<file path="src/rtl/uart_pkg.sv">
// Shared types and helpers for the UART transmit/receive blocks.
// Pure declarations: no latency, no backpressure.
package uart_pkg;

  typedef enum logic [1:0] {IDLE, START, DATA, STOP} uart_tx_state_t;

  localparam int UART_DATA_BITS = 8;

  // Level counters need one bit beyond the pointer width so full and empty differ.
  function automatic int level_width(input int depth);
    return $clog2(depth) + 1;
  endfunction

endpackage

</file>
<file path="src/rtl/uart_tx_fifo_if.sv">
// Core-side byte push bus plus status and serial line of the buffered UART transmitter.
// Latency/backpressure are set by the attached transmitter; rdy_o low means a write is dropped.
interface uart_tx_fifo_if
  import uart_pkg::*;
#(
  parameter int FIFO_DEPTH = 4
);
  localparam int LVL_W = level_width(FIFO_DEPTH);

  logic                      wr_i;
  logic [UART_DATA_BITS-1:0] wr_data_i;
  logic                      rdy_o;
  logic [LVL_W-1:0]          fifo_level_o;
  logic                      busy_o;
  logic                      tx_o;

  modport master (
    output wr_i, wr_data_i,
    input  rdy_o, fifo_level_o, busy_o, tx_o
  );

  modport slave (
    input  wr_i, wr_data_i,
    output rdy_o, fifo_level_o, busy_o, tx_o
  );

endinterface

</file>
<file path="src/rtl/sync_fifo.sv">
// Single-clock FIFO with registered push/pop; head word visible combinationally on pop_dat.
// Level updates one edge after a push/pop; pushes while full are dropped, pops while empty ignored.
module sync_fifo
  import uart_pkg::*;
#(
  parameter int  WIDTH = 8,
  parameter int  DEPTH = 4,
  localparam int AW    = (DEPTH > 1) ? $clog2(DEPTH) : 1,
  localparam int LW    = level_width(DEPTH)
) (
  input  logic             clk_i,
  input  logic             rst_i,
  input  logic             push,
  input  logic [WIDTH-1:0] push_dat,
  input  logic             pop,
  output logic [WIDTH-1:0] pop_dat,
  output logic             full,
  output logic             empty,
  output logic [LW-1:0]    level
);

  if (DEPTH < 2 || (DEPTH & (DEPTH - 1)) != 0) begin : g_bad_depth
    $error("sync_fifo: DEPTH must be a power of two >= 2");
  end

  logic [WIDTH-1:0] mem [DEPTH];
  logic [AW-1:0]    wr_ptr;
  logic [AW-1:0]    rd_ptr;
  logic [LW-1:0]    cnt;
  logic             push_ok;
  logic             pop_ok;

  assign full    = (cnt == LW'(DEPTH));
  assign empty   = (cnt == '0);
  assign level   = cnt;
  assign pop_dat = mem[rd_ptr];
  assign push_ok = push && !full;
  assign pop_ok  = pop && !empty;

  // Pointers wrap naturally because DEPTH is a power of two.
  always_ff @(posedge clk_i) begin
    if (rst_i) begin
      wr_ptr <= '0;
      rd_ptr <= '0;
      cnt    <= '0;
    end else begin
      if (push_ok) wr_ptr <= wr_ptr + 1'b1;
      if (pop_ok)  rd_ptr <= rd_ptr + 1'b1;
      case ({push_ok, pop_ok})
        2'b10:   cnt <= cnt + 1'b1;
        2'b01:   cnt <= cnt - 1'b1;
        default: cnt <= cnt;
      endcase
    end
  end

  always_ff @(posedge clk_i) begin
    if (!rst_i && push_ok) mem[wr_ptr] <= push_dat;
  end

endmodule

</file>
<file path="src/rtl/uart_tx_fifo.sv">
// Buffered 8N1 UART transmitter: bytes queue in a FIFO and leave LSB-first on tx_o at CLK_DIV clocks/bit.
// Byte written into an idle, empty block is popped next edge and tx_o falls the edge after; rdy_o low = FIFO full.
module uart_tx_fifo
  import uart_pkg::*;
#(
  parameter int CLK_DIV    = 217,
  parameter int FIFO_DEPTH = 4,
  parameter int STOP_BITS  = 1
) (
  input  logic            clk_i,
  input  logic            rst_i,
  uart_tx_fifo_if.slave   bus
);

  if (CLK_DIV < 2) begin : g_bad_div
    $error("uart_tx_fifo: CLK_DIV must be >= 2");
  end
  if (STOP_BITS != 1 && STOP_BITS != 2) begin : g_bad_stop
    $error("uart_tx_fifo: STOP_BITS must be 1 or 2");
  end

  localparam int BW = $clog2(CLK_DIV);
  localparam int IW = $clog2(UART_DATA_BITS);
  localparam int LW = level_width(FIFO_DEPTH);

  localparam logic [BW-1:0] BAUD_MAX  = BW'(CLK_DIV - 1);
  localparam logic [IW-1:0] IDX_LAST  = IW'(UART_DATA_BITS - 1);
  localparam logic          STOP_LAST = 1'(STOP_BITS - 1);

  logic                      fifo_full;
  logic                      fifo_empty;
  logic                      fifo_pop;
  logic [UART_DATA_BITS-1:0] fifo_head;
  logic [LW-1:0]             fifo_level;

  sync_fifo #(
    .WIDTH (UART_DATA_BITS),
    .DEPTH (FIFO_DEPTH)
  ) u_fifo (
    .clk_i    (clk_i),
    .rst_i    (rst_i),
    .push     (bus.wr_i),
    .push_dat (bus.wr_data_i),
    .pop      (fifo_pop),
    .pop_dat  (fifo_head),
    .full     (fifo_full),
    .empty    (fifo_empty),
    .level    (fifo_level)
  );

  uart_tx_state_t            state,    state_nxt;
  logic [BW-1:0]             baud_cnt, baud_nxt;
  logic [IW-1:0]             bit_idx,  idx_nxt;
  logic                      stop_cnt, stop_nxt;
  logic [UART_DATA_BITS-1:0] shreg,    shreg_nxt;
  logic                      tx_q,     tx_nxt;
  logic                      busy_q,   busy_nxt;
  logic                      baud_done;

  assign baud_done = (baud_cnt == '0);

  always_ff @(posedge clk_i) begin
    if (rst_i) begin
      state    <= IDLE;
      baud_cnt <= '0;
      bit_idx  <= '0;
      stop_cnt <= 1'b0;
      shreg    <= '0;
      tx_q     <= 1'b1;
      busy_q   <= 1'b0;
    end else begin
      state    <= state_nxt;
      baud_cnt <= baud_nxt;
      bit_idx  <= idx_nxt;
      stop_cnt <= stop_nxt;
      shreg    <= shreg_nxt;
      tx_q     <= tx_nxt;
      busy_q   <= busy_nxt;
    end
  end

  always_comb begin
    state_nxt = state;
    baud_nxt  = baud_cnt;
    idx_nxt   = bit_idx;
    stop_nxt  = stop_cnt;
    shreg_nxt = shreg;
    fifo_pop  = 1'b0;

    if (state != IDLE) begin
      baud_nxt = baud_done ? BAUD_MAX : baud_cnt - 1'b1;
    end

    case (state)
      IDLE: begin
        if (!fifo_empty) begin
          fifo_pop  = 1'b1;
          shreg_nxt = fifo_head;
          baud_nxt  = BAUD_MAX;
          state_nxt = START;
        end
      end
      START: begin
        if (baud_done) begin
          idx_nxt   = '0;
          state_nxt = DATA;
        end
      end
      DATA: begin
        if (baud_done) begin
          if (bit_idx == IDX_LAST) begin
            stop_nxt  = 1'b0;
            state_nxt = STOP;
          end else begin
            idx_nxt = bit_idx + 1'b1;
          end
        end
      end
      STOP: begin
        if (baud_done) begin
          if (stop_cnt != STOP_LAST) begin
            stop_nxt = stop_cnt + 1'b1;
          end else if (!fifo_empty) begin
            // Chain straight into the next start bit so frames stay contiguous.
            fifo_pop  = 1'b1;
            shreg_nxt = fifo_head;
            state_nxt = START;
          end else begin
            baud_nxt  = '0;
            state_nxt = IDLE;
          end
        end
      end
      default: state_nxt = IDLE;
    endcase
  end

  // Line level and busy are registered from the current state, one edge behind it.
  always_comb begin
    tx_nxt = 1'b1;
    case (state)
      START:   tx_nxt = 1'b0;
      DATA:    tx_nxt = shreg[bit_idx];
      default: tx_nxt = 1'b1;
    endcase
    busy_nxt = (state != IDLE) || !fifo_empty;
  end

  assign bus.rdy_o        = !fifo_full;
  assign bus.fifo_level_o = fifo_level;
  assign bus.busy_o       = busy_q;
  assign bus.tx_o         = tx_q;

endmodule

</file>
<file path="src/flat_wrapper.sv">
// flat-port wrapper written by rule: the top's interface ports become plain ports
module uart_tx_fifo_flat import uart_pkg::*;
#(
  parameter int CLK_DIV    = 217,
  parameter int FIFO_DEPTH = 4,
  parameter int STOP_BITS  = 1
)
  (clk_i, rst_i, bus_wr_i, bus_wr_data_i, bus_rdy_o, bus_fifo_level_o, bus_busy_o, bus_tx_o);
  uart_tx_fifo_if #(.FIFO_DEPTH(FIFO_DEPTH)) bus_i ();
  input  logic clk_i;
  input  logic rst_i;
  input wire logic [$bits(bus_i.wr_i)-1:0] bus_wr_i;
  input wire logic [$bits(bus_i.wr_data_i)-1:0] bus_wr_data_i;
  output wire logic [$bits(bus_i.rdy_o)-1:0] bus_rdy_o;
  output wire logic [$bits(bus_i.fifo_level_o)-1:0] bus_fifo_level_o;
  output wire logic [$bits(bus_i.busy_o)-1:0] bus_busy_o;
  output wire logic [$bits(bus_i.tx_o)-1:0] bus_tx_o;
  assign bus_i.wr_i = bus_wr_i;
  assign bus_i.wr_data_i = bus_wr_data_i;
  assign bus_rdy_o = bus_i.rdy_o;
  assign bus_fifo_level_o = bus_i.fifo_level_o;
  assign bus_busy_o = bus_i.busy_o;
  assign bus_tx_o = bus_i.tx_o;
  uart_tx_fifo #(.CLK_DIV(CLK_DIV), .FIFO_DEPTH(FIFO_DEPTH), .STOP_BITS(STOP_BITS)) u_core (.clk_i(clk_i), .rst_i(rst_i), .bus(bus_i));
endmodule
</file>
<file path="config.mk">
export PLATFORM = ihp-sg13g2
export DESIGN_NAME = uart_tx_fifo_flat
export DESIGN_NICKNAME = d
export VERILOG_FILES = /design/src/rtl/uart_pkg.sv /design/src/rtl/uart_tx_fifo_if.sv /design/src/rtl/sync_fifo.sv /design/src/rtl/uart_tx_fifo.sv /design/src/flat_wrapper.sv
export SDC_FILE = /design/constraint.sdc
export NUM_CORES = 1
export LEC_CHECK = 0
export ABC_AREA = 1
export BUFFER_PORTS_ARGS = -buffer_cell sg13g2_buf_2
export CORE_UTILIZATION = 55
export DETAILED_ROUTE_END_ITERATION = 16
export PLACE_DENSITY = 0.86
export SLEW_MARGIN = 20
export SYNTH_ARGS = -nofsm -noshare
export SYNTH_HDL_FRONTEND = slang
export SYNTH_SLANG_ARGS = --single-unit
</file>
<file path="constraint.sdc">
create_clock -name clk_i -period 2.39 [get_ports clk_i]
set_clock_uncertainty 0.2 [all_clocks]
set_input_delay 0.239 -clock clk_i [delete_from_list [all_inputs] [get_ports clk_i]]
set_output_delay 0.239 -clock clk_i [all_outputs]
set_load 0.1 [all_outputs]
</file>
==> qor.csv, run 1 <==
stage,metric,value,unit
clock_network,clkSinkCount,64,
global_routing,grt_first_pass_wirelength,15100,um
critical_path,crit_buf_inv,3,
clock_network,htreeDepth,4,
clock_network,ctsResizeCount,0,
final_layout,nFillCells,482,
clock_network,path_clk_slew,0.03,ns
critical_path,slowest_delay,0.21,ns
clock_network,root_buffer,buf_4,
drt,routed_wl,8710,um
global_routing,grt.total_usage,7.28,%
power_and_ir_drop,leakagePower,231,nW
global_routing,grt_start_max_net_pins,17,
final_layout,antenna_cells,0,
final_layout,syn_to_final_growth,20.2,%
placed_design,placed_area,6210,um2
timing,hold_viol,0,
logic_synthesis,yosysUniqueCellTypes,29,
drt,wl_metal4,216,um
global_routing,overflow,0,
floorplan,initial_utilization,56.9,%
drt,dr.pass1.iters,4,
run_status,outcome,"finished, violations left",
logic_synthesis,synth_area_leaders,"dfrbpq_1 (56%), o21ai_1 (8.4%), nand2_1 (6.9%)",
placed_design,place_hpwl,6630,um
clock_network,postCtsHoldBufs,9,
logic_synthesis,syn_avg_cell_area,16.4,um2
critical_path,crit_slowest_cell,dfrbpq_1,
floorplan,core_area,9860,um2
timing,worst_pin_slew,0.218,ns
logic_synthesis,synth_top_area_cell,dfrbpq_1,
critical_path,path_cells,nor2_2 -> nor2b_2 -> nand4_1 -> nand2_2 -> buf_2 -> buf_1 -> buf_1 -> o21ai_1 -> a21oi_1,
placed_design,port_buffers,16,
timing,max-slew-margin-rel,91.3,%
drt,route.metal3.wl,3310,um
clock_network,clock_latency,0.33,ns
run,maxCapViolations,0,
placed_design,gp_congestion,0.456,
logic_synthesis,yosysMostFrequentCell,dfrbpq_1,
timing,period_share,68.4,%
drt,wire_per_inst,19.3,um
critical_path,end_kind,flop,
timing,fmax,612,MHz
floorplan,rows,26,
clock_network,cts_buffer_depth,2,
global_routing,grt_pass1_vias,2533,
logic_synthesis,syn_area,5610,um2
floorplan,ios,17,
drt,drc_errors,0,
floorplan,nWellTaps,0,
logic_synthesis,synth_flop_cell,dfrbpq_1,
floorplan,fp.dieH,136,um
drt,highest_layer,Metal4,
final_layout,nets,464,
power_and_ir_drop,peakVddDrop,4.84,mV
drt,vias_per_cell,5.49,
timing,drv_fanout,1,
drt,metal2Wirelength,5190,um
floorplan,die_area,18500,um2
timing,setup_tns,0,ns
timing,rsz0062_at_grt,no,
clock_network,cts-buffers-inserted,17,
final_layout,drive_gt1_share,11.8,%
timing,maxSlewViolCount,0,
clock_network,tritoncts,done,
logic_synthesis,syn_inst,342,
drt,ant_nets,0,
clock_network,cts_setup_buffers,0,
floorplan,die_w,136,um
run_status,violations,max-fanout violations,
logic_synthesis,yosys_register_bits,64,
timing,setup_viol,0,
drt,num_vias,2474,
critical_path,path_class,flop to flop,
critical_path,required,2.39,ns
final_layout,finalInstanceArea,6750,um2
power_and_ir_drop,power_density,607,nW/um2
drt,drt_iter0_markers,137,
logic_synthesis,yosysWarnings,1,
critical_path,critPathMaxFanout,8,
logic_synthesis,synth_top_area_share,55.9,%
logic_synthesis,ys_seq_area_share,55.9,%
critical_path,cpLargestDelayFamily,buffers and inverters,
global_routing,antenna_found_initial,0,
worst_hold_path,hold_path.class,input port to flop,
critical_path,arrival,1.64,ns
logic_synthesis,synthTopCellsByCount,"dfrbpq_1 (64), nand2_1 (53), o21ai_1 (52), inv_1 (35), a21oi_1 (34)",
critical_path,crit_top_cell,buf_1,
critical_path,crit_path_start_kind,flop,
timing,fin_crit,1.63,ns
## state kept, by name (all words and copies together) (netlist names), named ones only
name and flops:
u_core.bus.busy_o 1, u_core.state 2, u_core.u_fifo.rd_ptr 2, u_core.shreg 8
u_core.bus.tx_o 1, u_core.baud_cnt 8, u_core.u_fifo.mem 32, u_core.u_fifo.wr_ptr 2
u_core.bit_idx 3, u_core.u_fifo.level 3
## stage by stage
step	setup slack [ns]	util, %	hold WS [ns]	instances	total power, mW
3_5_place_dp	0.772	63.0	0.0793	425	3.30
6_report	0.756	68.4	0.0431	451	4.09
4_1_cts	0.755	68.4	0.0246	451	4.10
5_1_grt	0.616	68.4	0.0524	451	4.32
3_3_place_gp	0.837	63.0	0.0752	425	3.24
2_1_floorplan	0.367	-	0.0657	405	3.06
## logic make-up (layout without fill, tap and decap cells)
logic type | count (synthesis) | in the layout | share of synthesized area (%)
multiplexers | 8 | 8 | 2.59
AND/OR/NAND/NOR | 116 | 116 | 17.9
other | 1 | 64 | 0.129
XOR/XNOR | 4 | 4 | 1.03
AO/OA/AOI/OAI | 97 | 97 | 16.2
flip-flops | 64 | 64 | 55.9
buffers and inverters | 52 | 98 | 6.34
## worst paths after layout
check	from	end	slack, ns	depth (start not counted)
worst max-delay path	u_core.baud_cnt[0]$_SDFF_PP0_	u_core.shreg[4]$_SDFFE_PP0P_	0.76	9
worst min-delay path	bus_wr_i	u_core.u_fifo.wr_ptr[0]$_SDFFE_PP0P_	0.04	5
worst max register to register	u_core.baud_cnt[0]$_SDFF_PP0_	u_core.shreg[4]$_SDFFE_PP0P_	0.76	9
worst min register to register	u_core.u_fifo.mem[1][6]$_DFFE_PP_	u_core.u_fifo.mem[1][6]$_DFFE_PP_	0.09	2
## layout make-up
cell class                      count  area (um2)  share of cell area (%)
Sequential cell                    64        3140                    46.5
Tie cell                           64         464                    6.89
Multi-Input combinational cell    225        2110                    31.3
Timing Repair Buffer               44         432                    6.40
Inverter                           37         209                    3.09
Clock buffer                       17         392                    5.81
## power breakdown
part,switching [mW],total (mW),internal [mW]
clock,0.282,0.785,0.503
combinational,0.693,1.12,0.423
sequential,0.176,2.19,2.02
## metal layers
metal	vias to the layer above	GRT usage, %
Metal1	1347	-
Metal4	0	0
Metal3	49	10.2
Metal5	-	0
Metal2	1078	20.1
## placed cells by master, fill, tap and decap left out, types with 3 or more instances in the layout
master          n
nand2_2         8
o21ai_1        52
nand2b_1       11
a22oi_1         9
tiehi          64
nor2_2          4
nand4_1         3
xnor2_1         4
inv_1          35
buf_2          17
mux2_1          8
dlygate4sd3_1   9
nand3_1        13
dfrbpq_1       64
buf_8          16
buf_1          18
nand2_1        53
a21oi_1        34
nor2_1         10
nor3_1          4
## tightest hold or removal path: cells and delay by family
| family | cells | cell delay (ns) |
|---|---|---|
| buffers and inverters | 2 | 0.12 |
| AND/OR/NAND/NOR | 3 | 0.17 |
(Power assumes the default switching activity.)
==> run 2, diff against run 1 <==
ABC_AREA = 0   (was 1)
clock period = 1.57 ns   (was 2.39 ns; I/O delays follow)
==> run 2 against run 1 <==
The flow still finishes with violations (max-fanout violations). First-iteration DRC count grew 34%. Total power grew 41%. Register-to-register slack lost 0.63 ns. Wire length grew 14%. Cell area grew 5.5%. Setup slack lost 0.63 ns. Combinational power grew 21%. Maximum frequency grew 13%. Clock-buffer cell count grew 15. Synthesized area grew 2.6%. Largest cell class unchanged.
==> qor.csv, run 2 <==
stage,metric,value,unit,change
drt,highest_layer,Metal4,,
timing,maxSlewViolCount,0,,unchanged
logic_synthesis,syn_avg_cell_area,20.6,um2,+25%
logic_synthesis,synthTopCellsByCount,"dfrbpq_1 (64), mux2_1 (34), nand2_1 (30), a21oi_1 (24), nor2_1 (19)",,
final_layout,largest_reg_flops,32,,unchanged
clock_network,path_clk_slew,0.03,ns,about the same
placed_design,placed_area,6450,um2,+3.9%
critical_path,path_cells,nor4_2 -> buf_1 -> nand3_1 -> and3_1 -> a221oi_1 -> nand2_1,,
logic_synthesis,synthSimpleGateAreaFrac,15.4,%,-2.5 points
clock_network,clkSinkCount,64,,unchanged
timing,period_share,92.3,%,+24 points
logic_synthesis,ys_seq_area_share,54.4,%,-1.4 points
logic_synthesis,synth-compound-area-share,8.22,%,-7.9 points
global_routing,grt_start_max_net_pins,17,,unchanged
critical_path,path_class,flop to flop,,
final_layout,final_common_cell,tiehi,,
power_and_ir_drop,seq_power_share,53.1,%,-0.4 points
final_layout,nFillCells,436,,-9.5%
critical_path,critPathMaxFanout,5,,-3
drt,vias_per_cell,5.96,,+8.6%
drt,drc_errors,0,,unchanged
logic_synthesis,synth_top_area_share,54.4,%,-1.4 points
critical_path,crit_slowest_cell,nand3_1,,
drt,num_vias,2467,,-0.28%
critical_path,reg2regPathDepth,6,,-3
logic_synthesis,synth_mux_area_share,17.3,%,+15 points
floorplan,ios,17,,unchanged
clock_network,cts-buffers-inserted,17,,unchanged
critical_path,crit_buf_inv,1,,-2
clock_network,htreeDepth,4,,unchanged
final_layout,antenna_cells,0,,unchanged
power_and_ir_drop,leakagePower,226,nW,-2.1%
worst_hold_path,hold_path.class,input port to flop,,
drt,routed_wl,9940,um,+14%
timing,max-slew-margin-rel,87.2,%,-4.2 points
timing,hold_viol,0,,unchanged
critical_path,r2r-start,u_core.baud_cnt[3]$_SDFF_PP0_,,
drt,ant_nets,0,,unchanged
placed_design,gp_congestion,0.456,,about the same
drt,wire_per_inst,24.0,um,+24%
power_and_ir_drop,power_density,810,nW/um2,+33%
final_layout,final_cell_mix,"tiehi (64), dfrbpq_1 (61), buf_1 (36)",,
global_routing,grt_pass1_vias,2533,,unchanged
critical_path,worstSetupStartpoint,u_core.baud_cnt[3]$_SDFF_PP0_,,
run_status,outcome,"finished, violations left",,
run,maxCapViolations,0,,unchanged
placed_design,place_hpwl,6880,um,+3.8%
clock_network,tritoncts,done,,
logic_synthesis,yosysWarnings,1,,unchanged
power_and_ir_drop,p_sw,1.44,mW,+25%
final_layout,reg_top3,"u_core.u_fifo.mem x32, u_core.baud_cnt x8, u_core.shreg x8",,
timing,rsz0062_at_grt,no,,
drt,dr.pass1.iters,4,,unchanged
power_and_ir_drop,total_power,5.76,mW,+41%
clock_network,clock_latency,0.33,ns,about the same
floorplan,core_area,10000,um2,+1.4%
critical_path,r2r_end,u_core.u_fifo.level[1]$_SDFFE_PP0P_,,
final_layout,nets,412,,-11%
clock_network,cts_buffer_depth,2,,unchanged
floorplan,nWellTaps,0,,unchanged
power_and_ir_drop,p_sw_share,24.9,%,-3.2 points
power_and_ir_drop,combPwrFrac,23.4,%,-3.9 points
logic_synthesis,synth_comb_area_leader,multiplexers,,
power_and_ir_drop,p_clk_share,23.5,%,+4.3 points
critical_path,slowest_delay,0.24,ns,+0.03 ns
final_layout,syn_to_final_growth,23.6,%,
floorplan,die_area,18900,um2,+1.9%
clock_network,root_buffer,buf_4,,
logic_synthesis,synth_flop_cell,dfrbpq_1,,
floorplan,die_w,137,um,+0.97%
final_layout,drive_gt1_share,12.6,%,+0.81 points
floorplan,fp.dieH,137,um,+0.97%
timing,setup_viol,0,,unchanged
logic_synthesis,yosysMostFrequentCell,dfrbpq_1,,
timing,holdWs,0.0465,ns,+0.00342 ns
floorplan,rows,26,,unchanged
global_routing,antenna_found_initial,0,,unchanged
run_status,violations,max-fanout violations,,
logic_synthesis,syn_area,5760,um2,+2.6%
power_and_ir_drop,intPower,4.33,mW,+47%
timing,fmax,690,MHz,+13%
critical_path,required,1.58,ns,-0.81 ns
logic_synthesis,syn_inst,280,,-18%
critical_path,crit_path_start_kind,flop,,
critical_path,end_kind,flop,,
final_layout,finalInstanceArea,7120,um2,+5.5%
logic_synthesis,synth_area_leaders,"dfrbpq_1 (54%), mux2_1 (11%), mux4_1 (6.6%)",,
critical_path,worstSetupEndpoint,u_core.u_fifo.level[1]$_SDFFE_PP0P_,,
critical_path,cp_num_cells,6,,-3
power_and_ir_drop,peakVddDrop,7.78,mV,+61%
global_routing,grt.total_usage,7.69,%,+0.41 points
placed_design,port_buffers,16,,unchanged
timing,fin_crit,1.45,ns,-0.185 ns
global_routing,overflow,0,,unchanged
drt,metal2Wirelength,5740,um,+11%
critical_path,arrival,1.46,ns,-0.18 ns
drt,drt_iter0_markers,183,,+34%
floorplan,initial_utilization,57.6,%,+0.66 points
logic_synthesis,synth_xor_area_share,1.76,%,+0.73 points
drt,wl_metal4,642,um,+200%
global_routing,grt_first_pass_wirelength,16400,um,+8.5%
critical_path,r2r_slack,0.12,ns,-0.63 ns
timing,worst_pin_slew,0.322,ns,+0.105 ns
timing,drv_fanout,1,,unchanged
logic_synthesis,yosys_register_bits,64,,unchanged
logic_synthesis,yosysUniqueCellTypes,34,,+17%
final_layout,fin_util,71.2,%,+2.8 points
drt,route.metal3.wl,3550,um,+7.5%
critical_path,cpLargestDelayFamily,simple AND/OR/NAND/NOR gates,,
final_layout,largest_register,u_core.u_fifo.mem,,
logic_synthesis,synth_top_area_cell,dfrbpq_1,,
[run 2: kinds of logic after synthesis]
logic type	Yosys count
buffers and inverters	22
DFF	64
muxes	44
other	1
AOI/OAI and AO/OA	48
and+or+nand+nor	94
xor gates and xnor gates	7
[run 2: area by class of cell]
type                            count  area, um2  share of cell area [%]
Tie cell                           64        464                    6.52
Clock buffer                       32        501                    7.03
Multi-Input combinational cell    193       2470                    34.7
Inverter                           10       54.4                   0.765
Sequential cell                    64       3140                    44.1
Timing Repair Buffer               51        490                    6.88
[run 2: worst min-delay path: cells and delay by family]
kind	cells	cell delay, ns
AO/OA/AOI/OAI	1	0.05
AND/OR/NAND/NOR	1	0.03
buffers and inverters	3	0.23
XOR/XNOR	1	0.08
[run 2: routing by layer]
| metal | GRT usage, % | vias to the layer above |
|---|---|---|
| Metal1 | - | 1261 |
| Metal2 | 22.4 | 1106 |
| Metal3 | 9.68 | 100 |
| Metal4 | 0.416 | 0 |
| Metal5 | 0 | - |
[run 2: how the worst min path moves through the flow]
| stage | start | endpoint | slack [ns] | cells after the start |
|---|---|---|---|---|
| global placement | u_core.shreg[0]$_SDFFE_PP0P_ | u_core.shreg[0]$_SDFFE_PP0P_ | 0.09 | 2 |
| global route | bus_wr_i | u_core.u_fifo.wr_ptr[0]$_SDFFE_PP0P_ | 0.06 | 6 |
| finish | bus_wr_i | u_core.u_fifo.wr_ptr[0]$_SDFFE_PP0P_ | 0.05 | 6 |
| floorplan | u_core.shreg[1]$_SDFFE_PP0P_ | u_core.shreg[1]$_SDFFE_PP0P_ | 0.08 | 2 |
| CTS | bus_wr_i | u_core.u_fifo.level[1]$_SDFFE_PP0P_ | 0.04 | 5 |
| detailed placement | u_core.shreg[4]$_SDFFE_PP0P_ | u_core.shreg[4]$_SDFFE_PP0P_ | 0.11 | 2 |
[run 2: stage by stage]
| step | instances | setup TNS, ns | setup WS (ns) |
|---|---|---|---|
| 5_1_grt | 414 | 0 | 0.0179 |
| 4_1_cts | 411 | 0 | 0.0616 |
| 3_5_place_dp | 370 | 0 | 0.0815 |
| 2_1_floorplan | 343 | -1.95 | -0.135 |
| 3_3_place_gp | 370 | 0 | 0.158 |
| 6_report | 414 | 0 | 0.121 |
[run 2: repair_timing]
| item | in CTS | in global routing |
|---|---|---|
| resized for setup | 0 | 2 |
| hold buffers | 9 | 0 |
| hold endpoints to repair | 40 | 0 |
| setup endpoints to repair | 0 | 8 |
| setup buffers | 0 | 3 |
[run 2: power groups by stage]
| stage | sequential, mW | combinational (mW) | clock [mW] |
|---|---|---|---|
| after floorplan | 3.10 | 0.949 | 0 |
| after global placement | 3.05 | 1.24 | 0 |
| after detailed placement | 3.07 | 1.28 | 0 |
| after CTS | 3.06 | 1.32 | 1.37 |
| after global routing | 3.09 | 1.49 | 1.45 |
| final | 3.06 | 1.35 | 1.35 |
==> run 3, diff against run 2 <==
CORE_UTILIZATION = 57   (was 55)
PLACE_DENSITY = 0.88   (was 0.86)
==> run 3 against run 2 <==
The run still ends with max-fanout violations unresolved. Sequential power about the same. Flip-flop and latch count unchanged. Cell count decreased by 0.97%. Setup slack got worse by 0.039 ns. Register-to-register slack got worse by 0.04 ns. First-iteration DRC count increased by 6.0%. Via count decreased by 2.4%. Critical endpoint is now u_core.shreg[7]$_SDFFE_PP0P_. Largest cell class unchanged.
==> qor.csv, run 3 (synthesized netlist as in run 2, its figures left out) <==
stage,metric,value,unit,change
critical_path,required,1.57,ns,about the same
clock_network,clock_latency,0.33,ns,about the same
floorplan,die_w,136,um,-1.3%
floorplan,ios,17,,unchanged
worst_hold_path,hold_path.class,input port to flop,,
floorplan,die_area,18400,um2,-2.6%
final_layout,nFillCells,434,,-0.46%
timing,drv_fanout,1,,unchanged
drt,vias_per_cell,5.87,,-1.5%
power_and_ir_drop,power_density,808,nW/um2,-0.26%
final_layout,largest_reg_flops,32,,unchanged
final_layout,fin_util,72.2,%,+1.0 points
clock_network,htreeDepth,4,,unchanged
final_layout,final_common_cell,tiehi,,
drt,ant_nets,0,,unchanged
global_routing,grt_pass1_vias,2451,,-3.2%
timing,fin_crit,1.49,ns,+0.0393 ns
run_status,violations,max-fanout violations,,
drt,routed_wl,9660,um,-2.8%
critical_path,reg2regPathDepth,6,,unchanged
critical_path,crit_slowest_cell,dfrbpq_1,,
floorplan,fp.dieH,136,um,-1.3%
placed_design,gp_congestion,0.457,,+0.11%
final_layout,nets,408,,-0.97%
critical_path,path_cells,nor4_2 -> and4_2 -> o21ai_1 -> buf_1 -> nand2_1 -> a21oi_1,,
drt,wl_metal4,332,um,-48%
timing,setup_viol,0,,unchanged
critical_path,crit_path_start_kind,flop,,
critical_path,end_kind,flop,,
global_routing,grt.total_usage,7.99,%,+0.30 points
critical_path,r2r-start,u_core.baud_cnt[2]$_SDFF_PP0_,,
clock_network,clkSinkCount,64,,unchanged
power_and_ir_drop,total_power,5.72,mW,-0.71%
drt,wire_per_inst,23.5,um,-1.9%
floorplan,core_area,9810,um2,-1.9%
drt,drc_errors,0,,unchanged
placed_design,port_buffers,16,,unchanged
critical_path,r2r_end,u_core.shreg[7]$_SDFFE_PP0P_,,
clock_network,tritoncts,done,,
drt,metal2Wirelength,5750,um,+0.17%
drt,drt_iter0_markers,194,,+6.0%
timing,max-slew-margin-rel,87.2,%,about the same
final_layout,drive_gt1_share,12.2,%,-0.37 points
final_layout,final_cell_mix,"tiehi (64), dfrbpq_1 (61), mux2_1 (34), buf_1 (34), nand2_1 (28)",,
power_and_ir_drop,leakagePower,213,nW,-6.0%
final_layout,antenna_cells,0,,unchanged
final_layout,syn_to_final_growth,23.1,%,
final_layout,reg_top3,"u_core.u_fifo.mem x32, u_core.baud_cnt x8, u_core.shreg x8",,
floorplan,rows,26,,unchanged
clock_network,cts_setup_buffers,0,,unchanged
critical_path,worstSetupEndpoint,u_core.shreg[7]$_SDFFE_PP0P_,,
clock_network,root_buffer,buf_4,,
timing,period_share,94.8,%,+2.5 points
floorplan,initial_utilization,58.7,%,+1.1 points
final_layout,regArea,3140,um2,unchanged
timing,fmax,672,MHz,-2.6%
final_layout,largest_register,u_core.u_fifo.mem,,
placed_design,place_hpwl,6620,um,-3.8%
global_routing,grt_first_pass_wirelength,15900,um,-3.0%
drt,route.metal3.wl,3570,um,+0.51%
critical_path,worstSetupStartpoint,u_core.baud_cnt[2]$_SDFF_PP0_,,
global_routing,overflow,0,,unchanged
drt,dr.pass1.iters,4,,unchanged
global_routing,antenna_found_initial,0,,unchanged
power_and_ir_drop,peakVddDrop,7.71,mV,-0.85%
critical_path,arrival,1.49,ns,+0.03 ns
timing,maxSlewViolCount,0,,unchanged
global_routing,grt_start_max_net_pins,17,,unchanged
clock_network,path_clk_slew,0.03,ns,about the same
critical_path,slowest_delay,0.23,ns,about the same
worst_hold_path,hold_start,bus_wr_i,,
run_status,outcome,"finished, violations left",,
final_layout,multi_input_area,2470,um2,unchanged
drt,num_vias,2407,,-2.4%
critical_path,critPathMaxFanout,8,,+3
critical_path,path_class,flop to flop,,
timing,hold_viol,0,,unchanged
clock_network,cts_buffer_depth,2,,unchanged
run,maxCapViolations,0,,unchanged
critical_path,r2r_slack,0.08,ns,-0.04 ns
timing,worst_pin_slew,0.320,ns,-0.00189 ns
timing,rsz0062_at_grt,no,,
clock_network,cts-buffers-inserted,17,,unchanged
floorplan,nWellTaps,0,,unchanged
[run 3: layout make-up]
cell class / count / area share, %
timing repair buffer: 47 / 6.45
clock buffer: 32 / 7.07
multi-input combinational: 193 / 34.8
sequential: 64 / 44.3
inverter: 10 / 0.768
tie: 64 / 6.55
[run 3: power by group]
group | switching [mW] | internal [mW]
clock network | 0.483 | 0.874
registers | 0.212 | 2.83
logic | 0.716 | 0.604
total | 1.41 | 4.31
[run 3: how the worst min path moves through the flow]
stage                                          end  slack, ns  cells after the start
2_1_floorplan         u_core.shreg[1]$_SDFFE_PP0P_       0.08                      2
3_3_place_gp          u_core.shreg[0]$_SDFFE_PP0P_       0.09                      2
3_5_place_dp          u_core.shreg[0]$_SDFFE_PP0P_       0.09                      2
4_1_cts        u_core.u_fifo.level[1]$_SDFFE_PP0P_       0.02                      5
5_1_grt        u_core.u_fifo.level[1]$_SDFFE_PP0P_       0.05                      5
6_report       u_core.u_fifo.level[1]$_SDFFE_PP0P_       0.04                      5
[run 3: per-stage QoR]
step,instances,worst slack (ns),TNS (ns),area [um2],hold WS (ns)
2_1_floorplan,343,-0.135,-1.95,6240,0.0774
3_3_place_gp,369,0.160,0,6440,0.0867
3_5_place_dp,369,0.107,0,6440,0.0933
4_1_cts,410,0.0878,0,7090,0.0200
5_1_grt,410,0.00280,0,7090,0.0492
6_report,410,0.0820,0,7090,0.0355
[run 3: metal layers]
metal	global-route usage [%]	share of wire, %	vias up
Metal1	-	-	1254
Metal2	22.6	60	1098
Metal3	10.8	37	55
Metal4	0	3.4	0
Metal5	0	0	-
[run 3: critical path, delay by kind of cell (launching register included)]
family / cells / cell delay [ns]
AOI/OAI and AO/OA: 2 / 0.22
buffers and inverters: 1 / 0.20
DFF: 1 / 0.23
and+or+nand+nor: 3 / 0.52
[run 3: what timing repair did]
item | 4_1_cts | 5_1_grt
gates resized for setup | 0 | 1
hold endpoints to repair | 39 | 0
setup endpoints to repair | 0 | 5
hold buffers | 9 | 0
